--- src/rtl/fifo_pkg.sv ---
// Shared types and helpers for the FIFO storage stage: status-FSM encoding and depth derivation.
package fifo_pkg;

  typedef enum logic [1:0] {
    ST_EMPTY  = 2'd0,
    ST_NORMAL = 2'd1,
    ST_FULL   = 2'd2
  } state_t;

  function automatic int unsigned depth_of(input int unsigned addr_bits);
    return 32'd1 << addr_bits;
  endfunction

endpackage

--- src/rtl/fifo_ram.sv ---
// Register-array storage for the FIFO: synchronous write port, synchronous (registered) read port, no reset.
module fifo_ram
  import fifo_pkg::*;
#(
  parameter int unsigned width     = 7,
  parameter int unsigned addr_bits = 3
) (
  input  logic                 clk,
  input  logic                 i_we,
  input  logic [addr_bits-1:0] i_waddr,
  input  logic [width:0]       i_wdata,
  input  logic                 i_re,
  input  logic [addr_bits-1:0] i_raddr,
  output logic [width:0]       o_rdata
);

  localparam int unsigned DEPTH = depth_of(addr_bits);

  logic [width:0] r_mem [DEPTH];
  logic [width:0] r_rdata;

  always_ff @(posedge clk) begin
    if (i_we) begin
      r_mem[i_waddr] <= i_wdata;
    end
  end

  // Read register only advances on an accepted read, so it holds otherwise.
  always_ff @(posedge clk) begin
    if (i_re) begin
      r_rdata <= r_mem[i_raddr];
    end
  end

  assign o_rdata = r_rdata;

endmodule

--- src/rtl/fifo_store.sv ---
// FIFO storage/control stage: EMPTY/NORMAL/FULL status FSM, circular pointers, occupancy count,
// registered read data with one-cycle valid pulse, and sticky overflow/underflow flags.
module fifo_store
  import fifo_pkg::*;
#(
  parameter int unsigned width     = 7,
  parameter int unsigned addr_bits = 3
) (
  input  logic                 clk,
  input  logic                 Clear,
  input  logic                 wr_req,
  input  logic [width:0]       data_in,
  input  logic                 rd_req,
  output logic [width:0]       data_out,
  output logic                 data_valid,
  output logic                 full,
  output logic                 empty,
  output logic [addr_bits:0]   count,
  output logic                 overflow,
  output logic                 underflow
);

  localparam int unsigned DEPTH = depth_of(addr_bits);
  localparam int unsigned AW    = addr_bits;
  localparam int unsigned CW    = addr_bits + 1;

  state_t         r_state;
  state_t         w_state_nxt;
  logic [AW-1:0]  r_wr_ptr;
  logic [AW-1:0]  r_rd_ptr;
  logic [CW-1:0]  r_count;
  logic [CW-1:0]  w_count_nxt;
  logic           r_full;
  logic           r_empty;
  logic           r_valid;
  logic           r_overflow;
  logic           r_underflow;
  logic           r_loaded;
  logic           w_wr_ok;
  logic           w_rd_ok;
  logic [width:0] w_rd_q;

  assign w_wr_ok = wr_req && (r_state != ST_FULL);
  assign w_rd_ok = rd_req && (r_state != ST_EMPTY);

  fifo_ram #(
    .width     (width),
    .addr_bits (addr_bits)
  ) u_ram (
    .clk     (clk),
    .i_we    (w_wr_ok),
    .i_waddr (r_wr_ptr),
    .i_wdata (data_in),
    .i_re    (w_rd_ok),
    .i_raddr (r_rd_ptr),
    .o_rdata (w_rd_q)
  );

  // Next-state and next-count logic for the status FSM.
  always_comb begin
    w_state_nxt = r_state;
    w_count_nxt = r_count;
    case (r_state)
      ST_EMPTY: begin
        if (w_wr_ok) begin
          w_state_nxt = ST_NORMAL;
          w_count_nxt = r_count + CW'(1);
        end
      end
      ST_NORMAL: begin
        if (w_wr_ok && !w_rd_ok) begin
          w_count_nxt = r_count + CW'(1);
          if (r_count == CW'(DEPTH - 1)) begin
            w_state_nxt = ST_FULL;
          end
        end else if (w_rd_ok && !w_wr_ok) begin
          w_count_nxt = r_count - CW'(1);
          if (r_count == CW'(1)) begin
            w_state_nxt = ST_EMPTY;
          end
        end
      end
      ST_FULL: begin
        if (w_rd_ok) begin
          w_state_nxt = ST_NORMAL;
          w_count_nxt = r_count - CW'(1);
        end
      end
      default: begin
        w_state_nxt = ST_EMPTY;
        w_count_nxt = '0;
      end
    endcase
  end

  always_ff @(posedge clk or negedge Clear) begin
    if (!Clear) begin
      r_state     <= ST_EMPTY;
      r_count     <= '0;
      r_full      <= 1'b0;
      r_empty     <= 1'b1;
      r_wr_ptr    <= '0;
      r_rd_ptr    <= '0;
      r_valid     <= 1'b0;
      r_loaded    <= 1'b0;
      r_overflow  <= 1'b0;
      r_underflow <= 1'b0;
    end else begin
      r_state  <= w_state_nxt;
      r_count  <= w_count_nxt;
      r_full   <= (w_state_nxt == ST_FULL);
      r_empty  <= (w_state_nxt == ST_EMPTY);
      r_valid  <= w_rd_ok;
      if (w_wr_ok) begin
        r_wr_ptr <= r_wr_ptr + AW'(1);
      end
      if (w_rd_ok) begin
        r_rd_ptr <= r_rd_ptr + AW'(1);
        r_loaded <= 1'b1;
      end
      if (wr_req && (r_state == ST_FULL)) begin
        r_overflow <= 1'b1;
      end
      if (rd_req && (r_state == ST_EMPTY)) begin
        r_underflow <= 1'b1;
      end
    end
  end

  // The RAM read register has no reset; mask it until a read lands after Clear.
  assign data_out   = r_loaded ? w_rd_q : '0;
  assign data_valid = r_valid;
  assign full       = r_full;
  assign empty      = r_empty;
  assign count      = r_count;
  assign overflow   = r_overflow;
  assign underflow  = r_underflow;

endmodule

--- config.mk ---
export PLATFORM = asap7
export DESIGN_NAME = fifo_store
export DESIGN_NICKNAME = d
export VERILOG_FILES = /design/src/rtl/fifo_pkg.sv /design/src/rtl/fifo_ram.sv /design/src/rtl/fifo_store.sv
export SDC_FILE = /design/constraint.sdc
export NUM_CORES = 1
export LEC_CHECK = 0
export ABC_AREA = 1
export CORE_MARGIN = 3
export CORE_UTILIZATION = 45
export CORNER = WC
export CTS_CLUSTER_DIAMETER = 50
export DETAILED_ROUTE_END_ITERATION = 12
export DONT_BUFFER_PORTS = 1
export PLACE_DENSITY = 0.62
export SLEW_MARGIN = 15
export SYNTH_ARGS = -nofsm -noshare
export SYNTH_HDL_FRONTEND = slang
export SYNTH_SLANG_ARGS = --single-unit
export TNS_END_PERCENT = 20
--- constraint.sdc ---
# times in ps, capacitances in fF
create_clock -name clk -period 650 [get_ports clk]
set_input_delay 97.5 -clock clk [delete_from_list [all_inputs] [get_ports clk]]
set_output_delay 97.5 -clock clk [all_outputs]
set_load 1 [all_outputs]
==> results of run 1 <==
area by class of cell:
type | instances | area share [%]
clock buffer | 15 | 2.53
clock inverter | 1 | 0.105
inverter | 41 | 2.68
multi-input combinational | 306 | 47.1
sequential | 89 | 39.4
tap | 88 | 3.69
tie | 17 | 1.07
timing repair buffer | 31 | 3.39
state kept, by name, summed over array words and instances, names as in the netlist, 3 cells and up:
register,flops
r_rd_ptr,3
count,4
r_wr_ptr,3
u_ram.r_mem,64
u_ram.o_rdata,8
report_power, final:
| part | total, uW | internal, uW | switching, uW |
|---|---|---|---|
| clock network | 80.2 | 38.9 | 41.3 |
| logic | 271 | 111 | 160 |
| registers | 300 | 242 | 58.0 |
| total | 652 | 392 | 259 |
worst max path at each step:
stage	slack, ps	endpoint	cells past startpoint	startpoint
after CTS	148	u_ram.r_mem[2][7]$_DFFE_PP_	6	r_state[0]$_DFF_PN0_
after detailed placement	155	u_ram.r_mem[2][7]$_DFFE_PP_	6	r_state[0]$_DFF_PN0_
after floorplan	258	u_ram.r_mem[1][5]$_DFFE_PP_	9	r_state[0]$_DFF_PN0_
final	148	u_ram.r_mem[2][7]$_DFFE_PP_	6	r_state[0]$_DFF_PN0_
after global routing	131	u_ram.r_mem[2][7]$_DFFE_PP_	6	r_state[0]$_DFF_PN0_
after global placement	159	u_ram.r_mem[6][5]$_DFFE_PP_	6	r_state[0]$_DFF_PN0_
per-layer routing:
layer / GRT usage, % / part of all wire, %
M5: 1.46 / 2.5
M7: 0 / 0
M3: 8.90 / 46
M4: 1.89 / 8.3
M2: 11.0 / 44
M6: 0 / 0
layout by cell type (no fill, tap or decap), drive strengths merged:
cell	netlist	final
NAND2	86	86
DFFASRHQN	17	17
XOR2	8	8
AO21	26	26
AOI221	5	5
AND2	5	5
INV	41	42
AOI22	1	1
NOR2	27	27
DFFHQN	72	72
NOR3	1	1
AND3	6	6
OA21	1	1
NAND3	3	3
TIEHI	1	17
BUF	36	46
AOI211	1	1
AOI21	29	29
OAI21	107	107
stage by stage:
| step | power, uW | instance area, sq um | std cells |
|---|---|---|---|
| floorplan | 553 | 67.2 | 489 |
| global placement | 573 | 66.3 | 552 |
| detailed placement | 578 | 66.5 | 554 |
| CTS | 655 | 68.7 | 575 |
| global route | 681 | 69.6 | 588 |
| finish | 652 | 69.6 | 588 |
cell families (layout without fill, tap and decap cells):
family	Yosys count	in the layout	share of synthesized area [%]
compound gates	170	170	29.4
simple gates	128	128	18.0
flops	89	89	41.3
buf+inv	77	88	9.32
xor+xnor	8	8	1.93
other cells	1	17	0.0658
timing repair:
action                                 4_1_cts  5_1_grt
gates resized for setup                      0        0
endpoints found under the hold margin       21       38
hold buffers                                 5       13
==> results.json, run 1 <==
{
  "status": "completed",
  "crit_top_cell": "OAI21x1",
  "p_leak_uw": 0.682,
  "vias": 3966,
  "grt_start_max_net_pins": 18,
  "drv_slew": 0,
  "drt_iter0_drc": 46,
  "die_area_sq_um": 330,
  "worst_path_max_delay_cell": "DFFASRHQNx1",
  "preCtsSetupSlack_ps": 155,
  "clock_path_buffers": 2,
  "grt_remaining_overflow": 0,
  "min_delay_path_depth": 2,
  "worstReg2RegEnd": "u_ram.r_mem[2][7]$_DFFE_PP_",
  "routed_wl_mm": 1.28,
  "hold_viol": 0,
  "rsz0062_at_grt": "no",
  "ff_latch_area_sq_um": 27.4,
  "first_global_vias": 3607,
  "utilization_pct": 48.5,
  "tightest_slew_ps": 243,
  "io_pins": 29,
  "ys_seq_elements": 89,
  "hold_end": "u_ram.r_mem[2][1]$_DFFE_PP_",
  "path_clk_slew_ps": 39,
  "start_util_pct": 46.3,
  "yosysTopAreaCellShare_pct": 31.6,
  "cts_tree": "done",
  "crit_buf_inv": 2,
  "core-area_sq_um": 144,
  "fill_cells": 767,
  "grt_pass1_wl_mm": 1.95,
  "ff2ff_path_depth": 6,
  "synth.most_common_cell": "OAI21x1",
  "die_x_um": 18.2,
  "cts-root-buf": "BUFx4",
  "m2Wirelength_um": 558,
  "startpoint_type": "flip-flop",
  "clock_sinks": 89,
  "wl_m4_um": 106,
  "dr_wl_m3_um": 585,
  "vias_per_cell": 6.74,
  "maxCapViolations": 0,
  "numCtsBuffers": 9,
  "num_rows": 44,
  "gp_congestion": 0.537,
  "yosys-top-cells-area": "DFFHQNx1 (32%), OAI21x1 (19%), NAND2x1 (11%), DFFASRHQNx1 (9.7%), AOI21x1 (5.1%)",
  "post-route-period-util_pct": 77.2,
  "required_ps": 741,
  "hp-start": "data_in[1]",
  "worst_setup_path_end_kind": "flip-flop",
  "postRouteAntennaNets": 0,
  "worstPathArrival_ps": 592,
  "multi_input_area_sq_um": 32.8,
  "clock_latency_ps": 95,
  "syn_avg_cell_area_sq_um": 0.141,
  "grt_usage_pct": 4.77,
  "fin_nets": 507,
  "synth_cell_types": 27,
  "synthFlopType": "DFFHQNx1",
  "slew_headroom_pct": 24.0,
  "port_buffers": 0,
  "cpLargestDelayFamily": "simple AND/OR/NAND/NOR gates",
  "max_freq_mhz": 1990,
  "worst-path-max-fanout": 15,
  "setup_tns_ps": 0,
  "synth_warnings": 1,
  "route.detailed.drc": 0,
  "antenna_cells": 0,
  "final-setup-viol-count": 0,
  "r2r-start": "r_state[0]$_DFF_PN0_",
  "slowest_delay_ps": 152,
  "dp_hpwl_um": 941,
  "hold_ws_ps": 5.34,
  "fin_crit_ps": 502,
  "path_cells": "INVx5 -> OAI21x1 -> NOR2x1 -> AND3x1 -> BUFx2 -> OAI21x1",
  "die_y_um": 18.2,
  "peakVddDrop_uv": 1900,
  "postCtsSetupBuffers": 0,
  "async_reset_ff_share_pct": 19.1,
  "first_pass_iters": 2,
  "wl_per_cell_um": 2.18,
  "syn_area_sq_um": 66.5,
  "syn_inst": 473,
  "yosys-top-cells-count": "OAI21x1 (107), NAND2x1 (81), DFFHQNx1 (72)",
  "hold_path.class": "input pin to flip-flop",
  "rrSetupSlack_ps": 148,
  "final.setup.worst_slack_ps": 148,
  "skew_ps": 6.73,
  "pwr_density_cell_nw_per_um2": 9360,
  "drive_above_1_share_pct": 14.2,
  "syn_to_final_growth_pct": 4.71,
  "htreeDepth": 3,
  "critical_path_class": "flip-flop to flip-flop",
  "yosysSeqAreaShare_pct": 41.3,
  "synth_area_leader_cell": "DFFHQNx1"
}
(Power assumes the default switching activity.)
==> inputs of run 2 (changes only) <==
Settings changed: ABC_AREA 1 to 0, PLACE_DENSITY 0.62 to 0.64.
Clock period 650 ps to 420 ps, I/O delays scaled along.
==> run 2 against run 1 <==
  * Total power grew 67%
  * Global-route usage shrank 0.11 points
  * Routed wire length shrank 5.0%
  * Area after synthesis shrank 3.0%
  * Sequential power grew 48%
  * Sequential share of layout area is essentially flat
  * Final cell count grew 3.7%
  * Via count grew 6.1%
  * Fmax grew 25%
==> results.json, run 2 <==
{
  "layout_commonest_cell": "DFFHQNx1",
  "port_buffers": 0,
  "ff_latch_area_sq_um": 27.4,
  "clock_sinks": 89,
  "rrSetupSlack_ps": 19,
  "rsz0062_at_grt": "no",
  "wl_per_cell_um": 2.00,
  "critical_path_class": "flip-flop to flip-flop",
  "yosysTopAreaCellShare_pct": 32.5,
  "fin_nets": 531,
  "required_ps": 496,
  "dr_wl_m3_um": 574,
  "hp-start": "data_in[4]",
  "num_rows": 43,
  "hold_end": "u_ram.r_mem[1][4]$_DFFE_PP_",
  "regMostFlops": "u_ram.r_mem",
  "power_frac_clock_pct": 16.1,
  "worst-path-max-fanout": 16,
  "vias": 4209,
  "die_x_um": 18.0,
  "p_int_uw": 731,
  "core-area_sq_um": 139,
  "final.setup.worst_slack_ps": 18.7,
  "startpoint_type": "flip-flop",
  "m2Wirelength_um": 520,
  "drv_slew": 0,
  "yosys-top-cells-count": "DFFHQNx1 (72), NAND2x1 (68), INVx1 (54)",
  "routed_wl_mm": 1.22,
  "postRouteAntennaNets": 0,
  "p_sw_share_pct": 32.6,
  "place_area_sq_um": 65.5,
  "fill_cells": 698,
  "setup_tns_ps": 0,
  "cts-root-buf": "BUFx4",
  "combPwrFrac_pct": 43.1,
  "r2r-start": "full$_DFF_PN0_",
  "grt_usage_pct": 4.65,
  "grt_remaining_overflow": 0,
  "pwr_density_cell_nw_per_um2": 15600,
  "grt_start_max_net_pins": 21,
  "peakVddDrop_uv": 5550,
  "slew_headroom_pct": 49.0,
  "final-setup-viol-count": 0,
  "pwr-share-seq_pct": 40.8,
  "path_clk_slew_ps": 44,
  "syn_to_final_growth_pct": 7.89,
  "start_util_pct": 46.6,
  "clock_latency_ps": 97,
  "syn_area_sq_um": 64.5,
  "drt_iter0_drc": 109,
  "ff2ff_path_depth": 6,
  "htreeDepth": 3,
  "synth.most_common_cell": "DFFHQNx1",
  "grt_pass1_wl_mm": 1.95,
  "async_reset_ff_share_pct": 19.1,
  "numCtsBuffers": 9,
  "ys_seq_elements": 89,
  "first_global_vias": 3815,
  "route.detailed.drc": 0,
  "p_leak_uw": 0.718,
  "fin_crit_ps": 401,
  "vias_per_cell": 6.90,
  "status": "completed",
  "gp_congestion": 0.530,
  "multi_input_area_sq_um": 30.4,
  "dp_hpwl_um": 833,
  "maxCapViolations": 0,
  "drive_above_1_share_pct": 30.0,
  "syn_avg_cell_area_sq_um": 0.131,
  "final_area_sq_um": 69.6,
  "preCtsSetupSlack_ps": 18.4,
  "worstPathArrival_ps": 477,
  "syn_inst": 491,
  "synth_cell_types": 31,
  "antenna_cells": 0,
  "first_pass_iters": 4,
  "hold_ws_ps": 9.43,
  "synthFlopType": "DFFHQNx1",
  "clock_path_buffers": 2,
  "synth_area_leader_cell": "DFFHQNx1",
  "postCtsSetupBuffers": 0,
  "final_cell_mix": "DFFHQNx1 (72), NAND2x1 (68), INVx1 (54), AO21x1 (47)",
  "max_freq_mhz": 2490,
  "synth_warnings": 1,
  "largest_reg_flops": 64,
  "cts_tree": "done",
  "hold_viol": 0,
  "p_switching_uw": 355,
  "utilization_pct": 50.2,
  "yosysSeqAreaShare_pct": 42.5,
  "worst_setup_path_end_kind": "flip-flop",
  "io_pins": 29,
  "skew_ps": 7.68,
  "yosys-top-cells-area": "DFFHQNx1 (33%), DFFASRHQNx1 (10%), NAND2x1 (9.2%), OA21x2 (7.1%), OA211x2 (6.5%)",
  "wl_m4_um": 95,
  "die_y_um": 18.0,
  "die_area_sq_um": 323,
  "hold_path.class": "input pin to flip-flop",
  "tightest_slew_ps": 163,
  "min_delay_path_depth": 2,
  "worstReg2RegEnd": "u_ram.r_mem[7][6]$_DFFE_PP_",
  "post-route-period-util_pct": 95.5
}
## run 2: worst max-delay path by stage
stage | start | endpoint | slack, ps | cells past startpoint
after CTS | full$_DFF_PN0_ | r_rd_ptr[2]$_DFFE_PN0P_ | 13 | 6
after detailed placement | full$_DFF_PN0_ | r_rd_ptr[2]$_DFFE_PN0P_ | 18 | 6
final | full$_DFF_PN0_ | u_ram.r_mem[7][6]$_DFFE_PP_ | 19 | 6
after global routing | full$_DFF_PN0_ | u_ram.r_mem[7][1]$_DFFE_PP_ | 5 | 6
after floorplan | full$_DFF_PN0_ | u_ram.r_mem[6][6]$_DFFE_PP_ | 16 | 8
after global placement | full$_DFF_PN0_ | count[2]$_DFFE_PN0P_ | 25 | 6
## run 2: repair_timing
item / in CTS / in global routing
hold buffers: 15 / 2
endpoints found under the hold margin: 86 / 5
setup endpoints to repair: 0 / 1
resized for setup: 0 / 1
## run 2: area by class of cell
| cell class | count | share of cell area [%] |
|---|---|---|
| clock inverters | 2 | 0.272 |
| inverters | 58 | 3.75 |
| clock buffers | 14 | 3.79 |
| tie cells | 17 | 1.07 |
| well taps | 86 | 3.60 |
| repair buffers | 37 | 4.40 |
| flip-flops and latches | 89 | 39.4 |
| multi-input cells | 307 | 43.7 |
## run 2: power by group through the flow
stage	Sequential, uW	Combinational [uW]	Clock (uW)
final	444	468	175
after floorplan	432	448	0
after global routing	451	496	182
after CTS	444	470	176
after global placement	452	458	0
after detailed placement	452	462	0
## run 2: critical path, cell delays in order, from the launching register on
cell and delay, ps:
DFFASRHQNx1 105, INVx3 24, AO21x1 62, OR4x1 67, BUFx3 54, NAND2x1 28
OA21x2 34
## run 2: cells by family after synthesis
group,share of synthesized area [%]
AO/OA/AOI/OAI,21.5
XOR/XNOR,1.24
buffers and inverters,10.3
flip-flops,42.5
other,0.0678
AND/OR/NAND/NOR,24.4
## run 2: per-layer routing
layer,part of all wire (%),vias up,track usage [%]
M1,-,1666,-
M5,2.3,0,1.38
M7,0,-,0
M4,7.8,29,1.65
M2,43,2324,10.9
M6,0,0,0
M3,47,190,8.71
## run 2: through the flow
step           instances  power, uW
6_report             610       1090
2_1_floorplan        507        879
3_3_place_gp         577        910
5_1_grt              610       1130
4_1_cts              608       1090
3_5_place_dp         577        915
==> inputs of run 3 (changes only) <==
Settings changed: REMOVE_ABC_BUFFERS set to 1.
==> run 3 against run 2 <==
  * Via count barely moved
  * Utilization barely moved
  * Global-route usage barely moved
  * Largest power group unchanged
  * Critical endpoint is now count[2]$_DFFE_PN0P_
  * Clock power fell by 11%
==> results.json, run 3 (synthesized netlist as in run 2, its figures left out) <==
{
  "num_rows": 43,
  "core-area_sq_um": 139,
  "hold_path.class": "input pin to async pin",
  "numCtsBuffers": 9,
  "critical_path_class": "flip-flop to flip-flop",
  "htreeDepth": 3,
  "cts_tree": "done",
  "clock_sinks": 89,
  "worst-path-max-fanout": 7,
  "rsz0062_at_grt": "no",
  "die_area_sq_um": 323,
  "hold_viol": 0,
  "drv_slew": 0,
  "power_frac_clock_pct": 14.5,
  "p_leak_uw": 0.715,
  "first_pass_iters": 4,
  "fin_nets": 535,
  "pwr-share-seq_pct": 41.1,
  "final-setup-viol-count": 0,
  "clock_path_buffers": 2,
  "pwr_density_cell_nw_per_um2": 15400,
  "route.detailed.drc": 0,
  "largest_reg_flops": 64,
  "peakVddDrop_uv": 4720,
  "combPwrFrac_pct": 44.4,
  "max_freq_mhz": 2440,
  "regMostFlops": "u_ram.r_mem",
  "drt_iter0_drc": 81,
  "grt_usage_pct": 4.69,
  "drive_above_1_share_pct": 30.5,
  "status": "completed",
  "required_ps": 512,
  "ctsResizeCount": 0,
  "fill_cells": 724,
  "io_pins": 29,
  "first_global_vias": 3738,
  "grt_pass1_wl_mm": 1.94,
  "hold_ws_ps": 8.40,
  "antenna_cells": 0,
  "ff_latch_area_sq_um": 27.4,
  "final_cell_mix": "DFFHQNx1 (72), NAND2x1 (68), INVx1 (54), AO21x1 (47)",
  "post-route-period-util_pct": 97.8,
  "startpoint_type": "flip-flop",
  "p_switching_uw": 354,
  "slew_headroom_pct": 42.2,
  "dp_hpwl_um": 811,
  "grt_start_max_net_pins": 24,
  "p_int_uw": 717,
  "gp_congestion": 0.535,
  "layout_commonest_cell": "DFFHQNx1",
  "path_clk_slew_ps": 40,
  "fin_crit_ps": 411,
  "worstPathArrival_ps": 502,
  "clock_latency_ps": 96,
  "postRouteAntennaNets": 0,
  "tightest_slew_ps": 185,
  "vias": 4208,
  "worst_setup_path_end_kind": "flip-flop",
  "skew_ps": 6.16,
  "setup_tns_ps": 0,
  "cts-root-buf": "BUFx4",
  "ff2ff_path_depth": 6,
  "port_buffers": 0,
  "grt_remaining_overflow": 0,
  "start_util_pct": 46.6,
  "die_x_um": 18.0,
  "die_y_um": 18.0,
  "maxCapViolations": 0,
  "wl_per_cell_um": 2.01,
  "p_sw_share_pct": 33.0,
  "syn_to_final_growth_pct": 7.91,
  "multi_input_area_sq_um": 30.4,
  "routed_wl_mm": 1.24,
  "vias_per_cell": 6.85
}
-- run 3: worst max-delay path: stages (launching register included) --
cell         delay, ps
DFFASRHQNx1        109
BUFx2               54
INVx2               26
OA211x2             70
OR2x2               42
AO33x2              60
AO221x1             45
-- run 3: what timing repair did --
item	CTS	global route
endpoints found under the hold margin	86	1
hold buffers	16	1
setup buffers	0	1
setup endpoints to repair	0	1
-- run 3: final cells by class --
| class | count | share of cell area, % |
|---|---|---|
| multi-input combinational | 307 | 43.7 |
| sequential | 89 | 39.4 |
| timing repair buffer | 41 | 4.94 |
| inverter | 58 | 3.75 |
| tap | 86 | 3.60 |
| clock buffer | 13 | 3.16 |
| tie | 17 | 1.07 |
| clock inverter | 3 | 0.377 |
-- run 3: per-stage QoR --
stage	area [sq um]	total power (uW)	std cells	setup slack (ps)	util [%]
floorplan	61.2	851	471	-220	-
global placement	65.8	915	580	19.4	47.5
detailed placement	65.8	919	580	12.0	47.5
CTS	69.5	1080	612	5.81	50.1
global route	69.6	1110	614	1.85	50.2
finish	69.6	1070	614	9.42	50.2
-- run 3: per-layer routing --
layer	up-vias	routed length [um]	global-route usage, %
M7	-	0	0
M1	1674	-	-
M3	186	594	9.21
M2	2315	522	10.6
M5	0	32	1.14
M6	0	0	0
M4	33	87	1.76
-- run 3: path summary, 6_finish.rpt --
| check | from | end | slack [ps] |
|---|---|---|---|
| max | r_state[0]$_DFF_PN0_ | count[2]$_DFFE_PN0P_ | 9 |
| min | Clear | empty$_DFF_PN1_ | 8 |
| max reg2reg | r_state[0]$_DFF_PN0_ | count[2]$_DFFE_PN0P_ | 9 |
| min reg2reg | underflow$_DFFE_PN0P_ | underflow$_DFFE_PN0P_ | 85 |
| max in group asynchronous | Clear | r_rd_ptr[0]$_DFFE_PN0P_ | 314 |
| min in group clk | data_in[6] | u_ram.r_mem[4][6]$_DFFE_PP_ | 10 |
-- run 3: power groups by stage --
stage	Sequential [uW]	Clock (uW)	Combinational [uW]
CTS	441	157	477
floorplan	472	0	378
global route	447	164	504
detailed placement	449	0	470
finish	440	156	476
global placement	449	0	467
